## src/rtl/sys_seq_ctrl_pkg.sv

```systemverilog
// Shared types for the systemizer sequencing controller: FSM states, job
// result codes and a counter-width helper.
package sys_seq_pkg;

   typedef enum logic [2:0] {
      IDLE,
      LOAD,
      KICK,
      RUN_WAIT,
      DRAIN,
      FINISH
   } state_t;

   typedef enum logic [1:0] {
      ERR_OK   = 2'd0,
      ERR_SING = 2'd1,
      ERR_TMO  = 2'd2
   } err_t;

   // Bits needed to index n items; never less than one.
   function automatic int cnt_width(input int n);
      return (n > 1) ? $clog2(n) : 1;
   endfunction

endpackage

```

## src/rtl/sys_seq_ctrl_if.sv

```systemverilog
// Stream, memory and systemizer handshake bundle for sys_seq_ctrl.
// master = controller side, slave = environment side.
interface sys_seq_ctrl_if #(
   parameter int W  = 32,
   parameter int AW = 3
);

   logic [W-1:0]  in_data;
   logic          in_valid;
   logic          in_ready;

   logic [W-1:0]  out_data;
   logic          out_valid;
   logic          out_ready;

   logic [AW-1:0] mem_addr;
   logic          mem_wr;
   logic [W-1:0]  mem_wdata;
   logic [W-1:0]  mem_rdata;
   logic          mem_owner;

   logic          sys_start;
   logic          sys_done;
   logic          sys_fail;

   modport master (
      input  in_data, in_valid, out_ready, mem_rdata, sys_done, sys_fail,
      output in_ready, out_data, out_valid, mem_addr, mem_wr, mem_wdata,
             mem_owner, sys_start
   );

   modport slave (
      output in_data, in_valid, out_ready, mem_rdata, sys_done, sys_fail,
      input  in_ready, out_data, out_valid, mem_addr, mem_wr, mem_wdata,
             mem_owner, sys_start
   );

endinterface

```

## src/rtl/sys_seq_ctrl_skid_buf.sv

```systemverilog
// Two-entry skid buffer for the drain stream. in_ready means "a beat arriving
// next cycle will fit", so a read issued now is always absorbed.
module skid_buf #(
   parameter int W = 32
) (
   input  logic         clk,
   input  logic         rst,
   input  logic [W-1:0] in_data,
   input  logic         in_valid,
   output logic         in_ready,
   output logic [W-1:0] out_data,
   output logic         out_valid,
   input  logic         out_ready
);

   logic [W-1:0] slot [2];
   logic         wr_ptr;
   logic         rd_ptr;
   logic [1:0]   count;
   logic [1:0]   count_nx;
   logic         push;
   logic         pop;

   always_comb begin
      out_valid = (count != 2'd0);
      out_data  = slot[rd_ptr];
      pop       = out_valid & out_ready;
      push      = in_valid & ((count != 2'd2) | pop);
      count_nx  = count + {1'b0, push} - {1'b0, pop};
      // Look ahead one cycle to cover the memory read latency.
      in_ready  = (count_nx < 2'd2);
   end

   always_ff @(posedge clk) begin
      if (rst) begin
         count  <= '0;
         wr_ptr <= 1'b0;
         rd_ptr <= 1'b0;
      end else begin
         count <= count_nx;
         if (push) wr_ptr <= ~wr_ptr;
         if (pop)  rd_ptr <= ~rd_ptr;
      end
   end

   always_ff @(posedge clk) begin
      if (push) slot[wr_ptr] <= in_data;
   end

endmodule

```

## src/rtl/sys_seq_ctrl.sv

```systemverilog
// Job sequencer: streams ROWS words into memory, hands memory to the
// systemizer, waits for completion or timeout, then drains memory out.
module sys_seq_ctrl
   import sys_seq_pkg::*;
#(
   parameter int ROWS    = 8,
   parameter int W       = 32,
   parameter int TIMEOUT = 65535,
   parameter int AW      = cnt_width(ROWS)
) (
   input  logic        clk,
   input  logic        rst,
   input  logic        start,
   output logic        done,
   output logic [1:0]  err,
   sys_seq_ctrl_if.master bus
);

   localparam int            TW       = cnt_width(TIMEOUT + 1);
   localparam logic [AW-1:0] LAST     = AW'(ROWS - 1);
   localparam logic [TW-1:0] TMO_LAST = TW'(TIMEOUT - 1);

   state_t        state;
   state_t        state_nx;
   err_t          err_q;

   logic [AW-1:0] addr_cnt;
   logic          addr_end;
   logic [AW-1:0] beat_cnt;
   logic [TW-1:0] tmo_cnt;
   logic          rd_pend;

   logic          load_beat;
   logic          rd_issue;
   logic          out_beat;
   logic          tmo_hit;

   logic          sk_ready;
   logic          sk_valid;
   logic [W-1:0]  sk_data;
   logic          sk_out_ready;

   assign err          = err_q;
   assign sk_out_ready = (state == DRAIN) & bus.out_ready;

   skid_buf #(
      .W (W)
   ) u_skid (
      .clk       (clk),
      .rst       (rst),
      .in_data   (bus.mem_rdata),
      .in_valid  (rd_pend),
      .in_ready  (sk_ready),
      .out_data  (sk_data),
      .out_valid (sk_valid),
      .out_ready (sk_out_ready)
   );

   always_ff @(posedge clk) begin
      if (rst) state <= IDLE;
      else     state <= state_nx;
   end

   always_comb begin
      state_nx      = state;
      done          = 1'b0;
      bus.in_ready  = 1'b0;
      bus.out_valid = 1'b0;
      bus.out_data  = sk_data;
      bus.mem_addr  = '0;
      bus.mem_wr    = 1'b0;
      bus.mem_wdata = '0;
      bus.mem_owner = 1'b0;
      bus.sys_start = 1'b0;
      load_beat     = 1'b0;
      rd_issue      = 1'b0;
      out_beat      = 1'b0;
      tmo_hit       = (tmo_cnt == TMO_LAST);

      case (state)
         IDLE: begin
            if (start) state_nx = LOAD;
         end
         LOAD: begin
            bus.in_ready  = 1'b1;
            bus.mem_addr  = addr_cnt;
            bus.mem_wdata = bus.in_data;
            if (bus.in_valid) begin
               load_beat  = 1'b1;
               bus.mem_wr = 1'b1;
               if (addr_cnt == LAST) state_nx = KICK;
            end
         end
         KICK: begin
            bus.mem_owner = 1'b1;
            bus.sys_start = 1'b1;
            state_nx      = RUN_WAIT;
         end
         RUN_WAIT: begin
            bus.mem_owner = 1'b1;
            // A completion in the timeout cycle wins over the timeout.
            if (bus.sys_done) state_nx = bus.sys_fail ? FINISH : DRAIN;
            else if (tmo_hit) state_nx = FINISH;
         end
         DRAIN: begin
            bus.mem_addr  = addr_cnt;
            rd_issue      = ~addr_end & sk_ready;
            bus.out_valid = sk_valid;
            out_beat      = sk_valid & bus.out_ready;
            if (out_beat && (beat_cnt == LAST)) state_nx = FINISH;
         end
         FINISH: begin
            done     = 1'b1;
            state_nx = IDLE;
         end
         default: state_nx = IDLE;
      endcase
   end

   always_ff @(posedge clk) begin
      if (rst) begin
         addr_cnt <= '0;
         addr_end <= 1'b0;
         beat_cnt <= '0;
         tmo_cnt  <= '0;
         rd_pend  <= 1'b0;
         err_q    <= ERR_OK;
      end else begin
         rd_pend <= rd_issue;
         case (state)
            IDLE: begin
               if (start) begin
                  addr_cnt <= '0;
                  addr_end <= 1'b0;
                  beat_cnt <= '0;
                  err_q    <= ERR_OK;
               end
            end
            LOAD: begin
               if (load_beat && (addr_cnt != LAST)) addr_cnt <= addr_cnt + AW'(1);
            end
            KICK: begin
               tmo_cnt <= '0;
            end
            RUN_WAIT: begin
               if (!tmo_hit) tmo_cnt <= tmo_cnt + TW'(1);
               if (bus.sys_done) begin
                  if (bus.sys_fail) begin
                     err_q <= ERR_SING;
                  end else begin
                     addr_cnt <= '0;
                     addr_end <= 1'b0;
                     beat_cnt <= '0;
                  end
               end else if (tmo_hit) begin
                  err_q <= ERR_TMO;
               end
            end
            DRAIN: begin
               // The read address holds at ROWS-1 once the last read issues.
               if (rd_issue) begin
                  if (addr_cnt == LAST) addr_end <= 1'b1;
                  else                  addr_cnt <= addr_cnt + AW'(1);
               end
               if (out_beat && (beat_cnt != LAST)) beat_cnt <= beat_cnt + AW'(1);
            end
            FINISH: begin
               addr_cnt <= '0;
               addr_end <= 1'b0;
               beat_cnt <= '0;
               tmo_cnt  <= '0;
            end
            default: ;
         endcase
      end
   end

endmodule

```

## src/flat_wrapper.sv

```systemverilog
// flat-port wrapper written by rule: the top's interface ports become plain ports
module sys_seq_ctrl_flat import sys_seq_pkg::*;
#(
   parameter int ROWS    = 8,
   parameter int W       = 32,
   parameter int TIMEOUT = 65535,
   parameter int AW      = cnt_width(ROWS)
)
  (clk, rst, start, done, err, bus_in_data, bus_in_valid, bus_out_ready, bus_mem_rdata, bus_sys_done, bus_sys_fail, bus_in_ready, bus_out_data, bus_out_valid, bus_mem_addr, bus_mem_wr, bus_mem_wdata, bus_mem_owner, bus_sys_start);
  sys_seq_ctrl_if #(.W(W), .AW(AW)) bus_i ();
  input  logic clk;
  input  logic rst;
  input  logic start;
  output logic done;
  output logic [1:0] err;
  input wire logic [$bits(bus_i.in_data)-1:0] bus_in_data;
  input wire logic [$bits(bus_i.in_valid)-1:0] bus_in_valid;
  input wire logic [$bits(bus_i.out_ready)-1:0] bus_out_ready;
  input wire logic [$bits(bus_i.mem_rdata)-1:0] bus_mem_rdata;
  input wire logic [$bits(bus_i.sys_done)-1:0] bus_sys_done;
  input wire logic [$bits(bus_i.sys_fail)-1:0] bus_sys_fail;
  output wire logic [$bits(bus_i.in_ready)-1:0] bus_in_ready;
  output wire logic [$bits(bus_i.out_data)-1:0] bus_out_data;
  output wire logic [$bits(bus_i.out_valid)-1:0] bus_out_valid;
  output wire logic [$bits(bus_i.mem_addr)-1:0] bus_mem_addr;
  output wire logic [$bits(bus_i.mem_wr)-1:0] bus_mem_wr;
  output wire logic [$bits(bus_i.mem_wdata)-1:0] bus_mem_wdata;
  output wire logic [$bits(bus_i.mem_owner)-1:0] bus_mem_owner;
  output wire logic [$bits(bus_i.sys_start)-1:0] bus_sys_start;
  assign bus_i.in_data = bus_in_data;
  assign bus_i.in_valid = bus_in_valid;
  assign bus_i.out_ready = bus_out_ready;
  assign bus_i.mem_rdata = bus_mem_rdata;
  assign bus_i.sys_done = bus_sys_done;
  assign bus_i.sys_fail = bus_sys_fail;
  assign bus_in_ready = bus_i.in_ready;
  assign bus_out_data = bus_i.out_data;
  assign bus_out_valid = bus_i.out_valid;
  assign bus_mem_addr = bus_i.mem_addr;
  assign bus_mem_wr = bus_i.mem_wr;
  assign bus_mem_wdata = bus_i.mem_wdata;
  assign bus_mem_owner = bus_i.mem_owner;
  assign bus_sys_start = bus_i.sys_start;
  sys_seq_ctrl #(.ROWS(ROWS), .W(W), .TIMEOUT(TIMEOUT), .AW(AW)) u_core (.clk(clk), .rst(rst), .start(start), .done(done), .err(err), .bus(bus_i));
endmodule
```

## config.mk

```make
export PLATFORM = ihp-sg13g2
export DESIGN_NAME = sys_seq_ctrl_flat
export DESIGN_NICKNAME = d
export VERILOG_FILES = /design/src/rtl/sys_seq_ctrl_pkg.sv /design/src/rtl/sys_seq_ctrl_if.sv /design/src/rtl/sys_seq_ctrl_skid_buf.sv /design/src/rtl/sys_seq_ctrl.sv /design/src/flat_wrapper.sv
export SDC_FILE = /design/constraint.sdc
export NUM_CORES = 1
export LEC_CHECK = 0
export CAP_MARGIN = 15
export CORE_MARGIN = 17
export CORE_UTILIZATION = 60
export DETAILED_ROUTE_END_ITERATION = 16
export DONT_BUFFER_PORTS = 1
export GPL_TIMING_DRIVEN = 0
export PLACE_DENSITY = 0.79
export RECOVER_POWER = 50
export SLEW_MARGIN = 15
export SYNTH_ARGS = -nofsm -noshare
export SYNTH_HDL_FRONTEND = slang
export SYNTH_SLANG_ARGS = --single-unit
```

## constraint.sdc

```tcl
create_clock -name clk -period 1.65 [get_ports clk]
set_clock_uncertainty 0.15 [all_clocks]
set_input_delay 0.4125 -clock clk [delete_from_list [all_inputs] [get_ports clk]]
set_output_delay 0.4125 -clock clk [all_outputs]
set_load 0.03 [all_outputs]
```

; Yosys cells after proc, flatten, opt, wreduce, memory -nomap -nowiden
; Memories as Yosys holds them, arrays and structs flattened. A register that Yosys moved wholly into a read port is not among the register bits.
; Cells that the tools add are included.
[word_totals]
regBits = 33
ramBits = 64
output_inout_bits = 75
mem_count = 1
[mem_list]
columns = name, words, width, rd, rd_ports_with_merged_regs, write_ports, line_no
row1 = u_core.u_skid.slot, 2, 32, 1, 1, 1, sys_seq_ctrl_skid_buf.sv:16  ; logic [W-1:0] slot [2];
[op_classes]
addsub = 5
n_lt_le_gt_ge = 1
n_eq_ne = 25
muxes = 45
n_bitwise = 9
reduce_logical = 18
[op_table]
columns = operator, count
row1 = $mux 3, 14
row2 = $mux 32, 1
row3 = $pmux 16 s2, 1
row4 = $pmux 3 s5, 2
row5 = $ne 2x2->1 const B, 10
row6 = $mux 1, 19
row7 = $add 16x1->16 const B, 1
row8 = $eq 16x16->1 const B, 1
row9 = $mux 16, 1
row10 = $eq 3x3->1 const B, 4
row11 = $pmux 3 s4, 1
row12 = $reduce_and 5->1, 2
row13 = $ne 3x3->1 const B, 3
row14 = $mux 2, 4
row15 = $reduce_and 7->1, 1
row16 = $add 3x1->3 const B, 2
row17 = $eq 3x2->1 const B, 2
row18 = $ne 2x1->1 const B, 3
row19 = $reduce_and 6->1, 1
row20 = $reduce_bool 2->1, 3
row21 = $reduce_or 2->1, 3
row22 = $and 1x1->1, 5
row23 = $reduce_bool 5->1, 1
row24 = $pmux 1 s4, 1
row25 = 13 further kinds, 17

; Depth between registers and ports, before layout
; Gate-level depths: netlist of run 1.
[depth]
ltp_word = 12
ltp_mapped = 8

; Hierarchy
; Synthesis of run 1 repeated with hierarchy kept, for this count alone.
[hier_totals]
hier_cells = 457
hier_area_um2 = 9271.4
[modules_own_cells]
columns = mod, instances, cells_each, area_per_inst_um2, seq_area_each_um2
row1 = skid_buf, 1, 206, 5713.5, 3380.2
row2 = sys_seq_ctrl, 1, 251, 3557.8, 1420.7

; Worst setup path after synthesis of run 1
; Ideal clock, no wire load.
[synth_path]
path_type = reg-to-output
from = register u_core.state[2]
to = output port bus_mem_wdata[22]
arrival_ns = 1.006
required_ns = 1.087
setup_slack_ns = 0.082
stages_incl_launch_ff = 8
path_cell_list = dfrbpq_1 -> buf_2 -> buf_2 -> nand2b_1 -> nor2_1 -> buf_2 -> buf_2 -> and2_1
[synth_between]
elab_chain_len = 2
[synth_rtl]
columns = item, line_no
row1 = from (decl), sys_seq_ctrl.sv:23  ; state_t state;
row2 = from (signal assigned), sys_seq_ctrl.sv:61  ; else state <= state_nx;
row3 = $eq 3x1->1, sys_seq_ctrl.sv:80  ; case (state)
row4 = $mux 32, sys_seq_ctrl.sv:80
row5 = to (decl), flat_wrapper.sv:27  ; output wire logic [$bits(bus_i.mem_wdata)-1:0] bus_mem_wdata;
; No other way between the ends.

; Worst setup path after layout of run 1
[layout_path]
from = register u_core.state[1]
to = output port bus_mem_wdata[23]
; The elaborated chain is that of the path after synthesis.

==> run metrics, run 1 <==
Initial Util between 60% and 70%; Min Hold Slack between 0.04 and 0.05 ns; Root Buffer buf_4; synth cell count leaders 99 x mux2_1, 98 x dfrbpq_1, 37 x and2_1; pins over their fanout limit 1; Final ANT Viol Nets 0; RSZ-0062 raised after global routing true; Routed WL per cell 26.61 um; placeable core area 0.01486 mm2; starting DRC count in detailed routing between 150 and 200; Final TNS setup -4.738 ns; area growth from synthesis to final layout 23.76%; drt total wl 16980 um; gr usage total 8.947%; Hold-fix buffers, CTS 0; share of cells above drive strength 1 ~20%; largest cells by area after synthesis dfrbpq_1 53%, mux2_1 20%, and2_1 3.7%; Cell Pwr Density ~460 mW/mm2; Fill cells around 590; total power just over 5 mW; post-synthesis sequential area ratio between 50% and 60%; final core occ 75.78%; PnR worst setup slack -0.1797 ns; # DRC 0; H-tree depth 4; xor/xnor share of the synthesized area 2.871%; crit end category output pin; GR Overflow Total 0; status complete, but fails checks; initial antenna violation count 0; n_diodes 0; Final Cycle Share 110.9%; Syn Std Cell Area about 0.009 mm2; CP Cell Sequence buf_8 -> buf_16 -> buf_16 -> nor2_2 -> buf_8 -> buf_8 -> buf_16 -> buf_16 -> and2_2; Sink Count 98; vias in the first global route ~3700; VDD IR max 0.01135 V; die area between 0.02 and 0.025 mm2; Worst Path Buf+Inv 7; min cycle time layout about 1.8 ns; Worst EP required between 1 and 1.5 ns; CTS Buffer Depth 2; n_taps 0; Synth top area share a little over half; Rel. slew slack 88.73%; Chip Width between 150 and 200 um; Synth Instances ~460; routed vias/inst between 5 and 6; Worst-Skew Late Latency 0.33 ns; max-slew violation count 0; violated checks fanout limit, setup timing; critical path's slowest cell dfrbpq_1; Clock transition at path regs about 0.040 ns; fmax 546.5 MHz; critical path type reg -> out; Yosys cell types 29; cell taking the most area after synthesis dfrbpq_1; synthesis-stage register bit count a little under 100; Warnings, synthesis 1; fraction of the mapped netlist area in simple logic gates 15.11%; post-synthesis compound-gate area fraction under 10%; Hold Fails Final Rpt 0; via count ~3600; global-route wire length before repair roughly 25000 um; max-capacitance violation count 0; main combinational cell family by area after synthesis multiplexers; PortBufs 0; Critical Path Fanout Max 8; DPL Wire Length 12550 um; LEAKAGE between 300 and 400 nW; startpoint types flop; crit path DAT 1.27 ns; Worst-Margin Slew roughly 0.28 ns; Mean Syn Cell Area ~20 um2; DRT Pass-1 Iters 4; delay-heaviest family, CP buffers and inverters; multiplexer share of the synthesized area about a fifth; largest net degree at the start of global routing 17; Die Ht ~160 um; most instantiated library cell after synthesis mux2_1; setup violators final 37; final net count between 600 and 700; Ports 146; Placer Congestion 0.6845; most frequent cell on the critical path buf_16; HP Class in -> reg; post-place setup slack -0.3134 ns; Main synth FF type dfrbpq_1; placement row count 32; CTS Buf Count 17; CTS tree done; Crit path largest cell delay about 0.18 ns
## power breakdown
part	internal, mW	switching (mW)
combinational	0.197	0.252
sequential	3.30	0.0404
clock	0.757	0.607
## metrics by stage
stage / instances / cell area [um2]
after floorplan: 555 / 9805
after global placement: 555 / 9805
after detailed placement: 572 / 9928
after CTS: 609 / 10740
after global routing: 638 / 11260
final: 638 / 11260
## path summary, 6_finish.rpt
kind / slack, ns / startpoint / end / cells past startpoint
max: -0.18 / u_core.state[1]$_SDFFE_PP0P_ / bus_mem_wdata[23] / 9
min reg2reg: 0.14 / u_core.addr_end$_SDFFE_PP0P_ / u_core.rd_pend$_SDFF_PP0_ / 1
min: 0.05 / bus_mem_rdata[17] / u_core.u_skid.slot[0][17]$_DFFE_PP_ / 1
max reg2reg: 0.01 / u_core.state[1]$_SDFFE_PP0P_ / u_core.u_skid.slot[0][18]$_DFFE_PP_ / 10
## final cells by class
type / instances / area [um2] / area share [%]
buffer: 27 / 464.5 / 4.124
timing repair buffer: 55 / 738.5 / 6.556
inverter: 22 / 121.6 / 1.079
clock buffer: 17 / 391.9 / 3.479
clock inverter: 14 / 76.20 / 0.6765
multi-input combinational: 307 / 3954 / 35.10
sequential: 98 / 4806 / 42.67
tie: 98 / 711.2 / 6.314
## logic make-up (layout without fill, tap and decap cells)
logic type      after synthesis  after routing
compound gates               37             37
other cells                   1             98
mux                          99             99
simple gates                153            153
xor+xnor                     18             18
flops                        98             98
buf+inv                      52            135
## metal layers
| layer | global-route usage, % | share of wire, % | wire length (um) | vias to the layer above |
|---|---|---|---|---|
| Metal5 | 0 | 0 | 0 | - |
| Metal4 | 0 | 2.6 | 433 | 0 |
| Metal3 | 14.03 | 44 | 7481 | 80 |
| Metal2 | 22.71 | 53 | 9060 | 1610 |
| Metal1 | - | - | - | 1897 |
## flip-flops by register name (all words and copies together) (netlist names), named ones only
register / flops
u_core.u_skid.rd_ptr: 1
u_core.u_skid.slot: 64
u_core.u_skid.count: 2
u_core.beat_cnt: 3
u_core.rd_pend: 1
u_core.u_skid.wr_ptr: 1
u_core.addr_cnt: 3
u_core.tmo_cnt: 16
u_core.err: 2
u_core.state: 3
u_core.addr_end: 1
## cells in the final DEF (no fill, tap or decap), types with 3 or more instances in the layout
master,Yosys,final
a21o_1,3,3
a21oi_1,15,13
a221oi_1,3,3
and2_2,0,35
buf_1,9,37
buf_16,0,6
buf_2,11,14
buf_4,3,7
buf_8,7,35
dfrbpq_1,98,95
dfrbpq_2,0,3
inv_1,22,35
mux2_1,99,85
mux2_2,0,14
nand2_1,16,15
nand2b_1,7,5
nand3_1,16,16
nand3b_1,4,4
nand4_1,5,5
nor2_1,33,32
nor2_2,2,3
nor2b_1,5,5
nor3_1,9,7
nor4_1,9,7
o21ai_1,14,14
or3_1,5,5
tiehi,1,98
xnor2_1,18,18
## repair_timing
action / in CTS / in global routing
setup endpoints to repair: 95 / 120
pin swaps: 33 / 18
setup buffers: 8 / 29
hold endpoints to repair: 0 / 0
gates resized for setup: 83 / 49
Note: power is estimated with default switching activity, not from simulation.
==> run 2, diff against run 1 <==
- BUFFER_PORTS_ARGS: unset -> -buffer_cell sg13g2_buf_4
- CORE_UTILIZATION: 60 -> 54
- DONT_BUFFER_PORTS: 1 -> unset
- PLACE_DENSITY: 0.79 -> 0.83
==> run 2 against run 1 <==
Net effect: the flow still finishes with violations (fanout limit, setup timing); global-route usage increased by 1.1 points; non-clock buffer count up 141; clock power hardly changed; utilization increased by 10 points.
==> run metrics, run 2 (synthesized netlist as in run 1, its figures left out) <==
CTS Buffer Depth 2 (unchanged); final net count 838 (+20%); max-slew violation count 0 (unchanged); n_diodes 0 (unchanged); Sink Count 98 (unchanged); VDD IR max 0.006140 V (-46%); violated checks fanout limit, setup timing; DRT Pass-1 Iters 4 (unchanged); CTS Buf Count 17 (unchanged); Placer Congestion 0.6255 (-8.6%); Worst-Margin Slew 0.3648 ns (+0.08212 ns); most common cell after layout, fill and taps aside buf_4; Min Hold Slack 0.1144 ns (+0.06608 ns); placeable core area 0.01611 mm2 (+8.4%); max-capacitance violation count 0 (unchanged); multi-input logic area 0.003872 mm2 (-2.1%); PortBufs 144 (+144); Worst EP required 1.09 ns (about the same); crit end category output pin; share of cells above drive strength 1 29.53% (+9.6 points); # DRC 0 (unchanged); worst reg2reg path depth 12 (+2); HP Class in -> reg; n_taps 0 (unchanged); gr usage total 10.04% (+1.1 points); H-tree depth 4 (unchanged); startpoint types flop; Final ANT Viol Nets 0 (unchanged); Reg2Reg Setup Slack -0.01 ns (-0.02 ns); LEAKAGE 305.7 nW (-2.7%); reg-to-reg endpoint u_core.tmo_cnt[6]$_SDFFE_PP0P_; Fill cells 464 (-21%); PnR worst setup slack -0.1733 ns (+0.006396 ns); Die Ht 163.8 um (+4.2%); Routed WL per cell 26.47 um (-0.50%); Largest Register u_core.u_skid.slot; CTS tree done; Chip Width 163.8 um (+4.2%); critical path type reg -> out; starting DRC count in detailed routing 265 (+36%); area growth from synthesis to final layout 51.83%; placement row count 33 (+3.1%); Register Area 0.004806 mm2 (unchanged); Cell Pwr Density 394.9 mW/mm2 (-14%); Critical Path Fanout Max 8 (unchanged); Largest register FFs 64 (unchanged); Ports 146 (unchanged); Initial Util 56.51% (-4.7 points); largest net degree at the start of global routing 17 (unchanged); Hold Fails Final Rpt 0 (unchanged); Final TNS setup -5.546 ns (-0.8084 ns); final core occ 85.79% (+10 points); initial antenna violation count 0 (unchanged); global-route wire length before repair 30180 um (+21%); die area 0.02684 mm2 (+8.7%); Clock transition at path regs 0.04 ns (about the same); vias in the first global route 4390 (+19%); most frequent cells in the layout 113 x buf_4, 99 x mux2_1, 98 x tiehi; DPL Wire Length 14440 um (+15%); end point of the worst hold path u_core.u_skid.slot[0][18]$_DFFE_PP_; fmax 548.5 MHz (+0.35%); status complete, but fails checks; routed vias/inst 5.448 (-3.1%); HP Start bus_mem_rdata[18]; RSZ-0062 raised after global routing true; Worst-Skew Late Latency 0.34 ns (about the same); GR Overflow Total 0 (unchanged); pins over their fanout limit 1 (unchanged); top flop regs u_core.u_skid.slot: 64 flops, u_core.tmo_cnt: 16 flops; Rel. slew slack 85.45% (-3.3 points); Root Buffer buf_4; post-place setup slack -0.2739 ns (+0.03945 ns); setup violators final 42 (+14%); drt total wl 20620 um (+21%); placed standard-cell area 0.01203 mm2 (+21%); Hold Path Depth 2 (+1); crit path DAT 1.26 ns (about the same); r2r startpoint u_core.state[0]$_SDFFE_PP0P_; via count 4244 (+18%); min cycle time layout 1.823 ns (-0.006396 ns); Final Cycle Share 110.5% (-0.39 points); design area 0.01382 mm2 (+23%)
## run 2: cell count changes in the layout (fill, tap and decap cells not counted), moves of 7 or more
| cell | before | now |
|---|---|---|
| mux2_1 | 85 | 99 |
| buf_8 | 35 | 71 |
| buf_4 | 7 | 113 |
| and2_2 | 35 | 9 |
| mux2_2 | 14 | 0 |
| and2_1 | 2 | 28 |
| buf_16 | 6 | 13 |
## run 2: how the worst max path moves through the flow
stage               depth (start not counted)  slack (ns)                    startpoint           endpoint
floorplan                                   7        0.08  u_core.state[2]$_SDFFE_PP0P_  bus_mem_wdata[22]
global placement                            8       -0.02  u_core.state[2]$_SDFFE_PP0P_   bus_mem_wdata[2]
detailed placement                         10       -0.27  u_core.state[2]$_SDFFE_PP0P_  bus_mem_wdata[16]
CTS                                         9       -0.24  u_core.state[2]$_SDFFE_PP0P_  bus_mem_wdata[14]
global route                                8       -0.28  u_core.state[0]$_SDFFE_PP0P_   bus_mem_wdata[0]
finish                                      9       -0.17  u_core.state[1]$_SDFFE_PP0P_  bus_mem_wdata[17]
## run 2: stage by stage
stage	instances	power, mW
after floorplan	555	3.663
after global placement	699	3.937
after detailed placement	718	3.959
after CTS	759	5.426
after global routing	779	5.630
final	779	5.457
## run 2: area by class of cell
type | instances | share of cell area (%)
Sequential cell | 98 | 34.78
Clock buffer | 17 | 2.836
Inverter | 22 | 0.8797
Clock inverter | 14 | 0.5515
Timing Repair Buffer | 196 | 23.79
Multi-Input combinational cell | 307 | 28.02
Tie cell | 98 | 5.147
Buffer | 27 | 3.992
## run 2: power by group
group	switching (mW)	total, mW	internal [mW]
Sequential	0.0428	3.34	3.30
Clock	0.624	1.38	0.758
Combinational	0.319	0.736	0.417
## run 2: timing repair
item | in CTS | in global routing
hold buffers | 0 | 0
setup buffers | 12 | 22
gates resized for setup | 81 | 60
pin swaps | 30 | 9
endpoints found under the setup margin | 93 | 111
## run 2: per-layer routing
metal | vias up | track usage [%] | wire [um]
Metal4 | 0 | 0 | 615
Metal2 | 1946 | 24.99 | 10850
Metal1 | 2188 | - | -
Metal5 | - | 0 | 0
Metal3 | 110 | 16.10 | 9155
## run 2: critical path: stages (launching register included)
cell	delay [ns]
dfrbpq_1	0.18
buf_8	0.08
buf_8	0.08
buf_16	0.07
nor2_2	0.07
buf_8	0.10
buf_16	0.07
buf_16	0.06
and2_2	0.12
buf_8	0.09
==> run 3, diff against run 2 <==
- CORE_MARGIN: 17 -> 22
- CORE_UTILIZATION: 54 -> 58
- PLACE_DENSITY: 0.83 -> 0.88
- clock period: 1.65 -> 2.18 ns (I/O delays scaled with it)
==> run 3 against run 2 <==
Net effect: the run ends with fanout limit unresolved; power fell by 26%; worst hold slack improved by 0.027 ns; via count fell by 5.9%; count of clock-buffer cells in the layout did not move; routed wire length fell by 7.4%; first-iteration DRC count fell by 15%; flip-flop and latch count did not move; utilization fell by 3.4 points; cell count fell by 3.5%; non-clock buffer count fell by 27; highest routed layer unchanged.
==> run metrics, run 3 (synthesized netlist as in run 1, its figures left out) <==
max-slew violation count 0 (unchanged); placeable core area 0.01510 mm2 (-6.3%); status complete, but fails checks; fmax roughly 480 MHz; Hold Fails Final Rpt 0 (unchanged); Final Cycle Share 95.46%; drt total wl 19090 um (-7.4%); Worst-Skew Late Latency 0.34 ns (about the same); Cell Pwr Density 323.1 mW/mm2 (-18%); n_taps 0 (unchanged); via count 3995 (-5.9%); most frequent cells in the layout 144 x buf_4, 99 x mux2_1, 98 x tiehi; top flop regs u_core.u_skid.slot: 64 flops, u_core.tmo_cnt: 16 flops; Chip Width 169.3 um (+3.3%); Rel. slew slack 86.62% (+1.2 points); Worst-Margin Slew 0.3354 ns (-0.02938 ns); Metal4 wire len 357 um (-42%); critical path type reg -> out; Die Ht 169.3 um (+3.3%); Register Area 0.004803 mm2 (about the same); H-tree depth 4 (unchanged); max-capacitance violation count 0 (unchanged); final net count 811 (-3.2%); routed vias/inst 5.313 (-2.5%); Metal2 Wirelength 9840 um (-9.3%); pins over their fanout limit 1 (unchanged); Metal3 wire len 8890 um (-2.9%); CTS tree done; startpoint types flop; Reg2Reg Setup Slack 0.20 ns (+0.21 ns); LEAKAGE 273.2 nW (-11%); CTS Buffer Depth 2 (unchanged); violated checks fanout limit; die area 0.02865 mm2 (+6.8%); Crit path largest cell delay 0.19 ns (about the same); min cycle time layout around 2.1 ns; Final TNS setup 0 ns (+5.546 ns); Critical Path Fanout Max 8 (unchanged); starting DRC count in detailed routing 224 (-15%); most frequent cell on the critical path buf_2; CP Cell Sequence buf_8 -> buf_1 -> buf_2 -> nor2_1 -> buf_2 -> buf_2 -> buf_4 -> and2_1 -> buf_4; placed standard-cell area 0.01203 mm2 (unchanged); reg-to-reg endpoint u_core.u_skid.slot[0][6]$_DFFE_PP_; DRT Pass-1 Iters 4 (unchanged); multi-input logic area 0.003794 mm2 (-2.0%); Final ANT Viol Nets 0 (unchanged); CP endpoint bus_mem_wdata[12]; crit path DAT 1.39 ns (+0.13 ns); Routed WL per cell 25.38 um (-4.1%); global-route wire length before repair 30020 um (-0.50%); Largest Register u_core.u_skid.slot; crit end category output pin; r2r startpoint u_core.state[1]$_SDFFE_PP0P_; source of the critical timing path u_core.state[1]$_SDFFE_PP0P_; Hold-fix buffers, CTS 0 (unchanged); Fill cells 548 (+18%); most common cell after layout, fill and taps aside buf_4; Ports 146 (unchanged); critical path's slowest cell dfrbpq_1; Clock transition at path regs 0.04 ns (about the same); share of cells above drive strength 1 23.01% (-6.5 points); Initial Util 60.29% (+3.8 points); vias in the first global route 4307 (-1.9%); Worst EP required 1.48 ns (+0.39 ns); largest net degree at the start of global routing 17 (unchanged); gr usage total 9.263% (-0.78 points); area growth from synthesis to final layout 36.62%; HP Class reg -> reg; setup violators final 0 (-100%); worst reg2reg path depth 8 (-4); VDD IR max 0.004429 V (-28%); GR Overflow Total 0 (unchanged); PortBufs 144 (unchanged); # DRC 0 (unchanged); RSZ-0062 raised after global routing false; Largest register FFs 64 (unchanged); Root Buffer buf_4; design area 0.01243 mm2 (-10%); placement row count 32 (-3.0%); DPL Wire Length 15310 um (+6.0%); Sink Count 98 (unchanged); initial antenna violation count 0 (unchanged); Placer Congestion 0.6345 (+1.4%); CTS Buf Count 17 (unchanged); n_diodes 0 (unchanged)
==> run 3: changes by cell type in the layout (fill, tap and decap cells not counted), moves of 4 or more <==
| cell | change |
|---|---|
| and2_1 | +8 |
| buf_4 | +31 |
| buf_8 | -51 |
| buf_1 | +7 |
| nor2_2 | -4 |
| buf_16 | -13 |
| and2_2 | -8 |
| nor2_1 | +4 |
==> run 3: power by group <==
group	switching (mW)	total (mW)	internal, mW
clock network	0.457	1.03	0.573
logic	0.220	0.461	0.241
registers	0.0317	2.53	2.49
==> run 3: worst min path at each step <==
stage | start | to | slack, ns | cells past startpoint
3_3_place_gp | u_core.addr_end$_SDFFE_PP0P_ | u_core.rd_pend$_SDFF_PP0_ | 0.12 | 1
6_report | u_core.err[1]$_SDFFE_PP0P_ | u_core.err[1]$_SDFFE_PP0P_ | 0.14 | 2
5_1_grt | u_core.addr_end$_SDFFE_PP0P_ | u_core.rd_pend$_SDFF_PP0_ | 0.16 | 1
4_1_cts | u_core.addr_end$_SDFFE_PP0P_ | u_core.rd_pend$_SDFF_PP0_ | 0.14 | 1
2_1_floorplan | u_core.addr_end$_SDFFE_PP0P_ | u_core.rd_pend$_SDFF_PP0_ | 0.10 | 1
3_5_place_dp | u_core.addr_end$_SDFFE_PP0P_ | u_core.rd_pend$_SDFF_PP0_ | 0.12 | 1
==> run 3: metal layers <==
metal   vias to the layer above  share of wire [%]  GRT usage [%]
Metal5                        -                  0              0
Metal4                        0                1.9              0
Metal3                       74                 47          14.67
Metal2                     1795                 52          23.39
Metal1                     2126                  -              -
==> run 3: final cells by class <==
class	count	area share, %
inverters	22	0.9631
repair buffers	167	18.31
flip-flops and latches	98	38.63
plain buffers	29	2.101
multi-input cells	307	30.51
tie cells	98	5.720
clock buffers	17	3.152
clock inverters	14	0.6129
==> run 3: worst max-delay path, delay by kind of cell (launching register included) <==
family,cells,cell delay (ns)
buffers and inverters,7,0.69
flip-flops,1,0.19
AND/OR/NAND/NOR,2,0.17
==> run 3: what timing repair did <==
item | CTS | global route
setup buffers | 3 | 1
setup endpoints to repair | 30 | 26
gates resized for setup | 7 | 8
==> run 3: metrics by stage <==
| step | power, mW | setup slack [ns] | hold WS [ns] | std cells | util, % |
|---|---|---|---|---|---|
| 2_1_floorplan | 2.773 | 0.4791 | 0.1016 | 555 | - |
| 3_3_place_gp | 2.982 | 0.3834 | 0.1214 | 699 | 78.80 |
| 3_5_place_dp | 3.000 | 0.1374 | 0.1231 | 718 | 79.71 |
| 4_1_cts | 4.032 | 0.01498 | 0.1413 | 752 | 83.11 |
| 5_1_grt | 4.129 | 0.01239 | 0.1629 | 752 | 82.37 |
| 6_report | 4.017 | 0.09887 | 0.1413 | 752 | 82.37 |
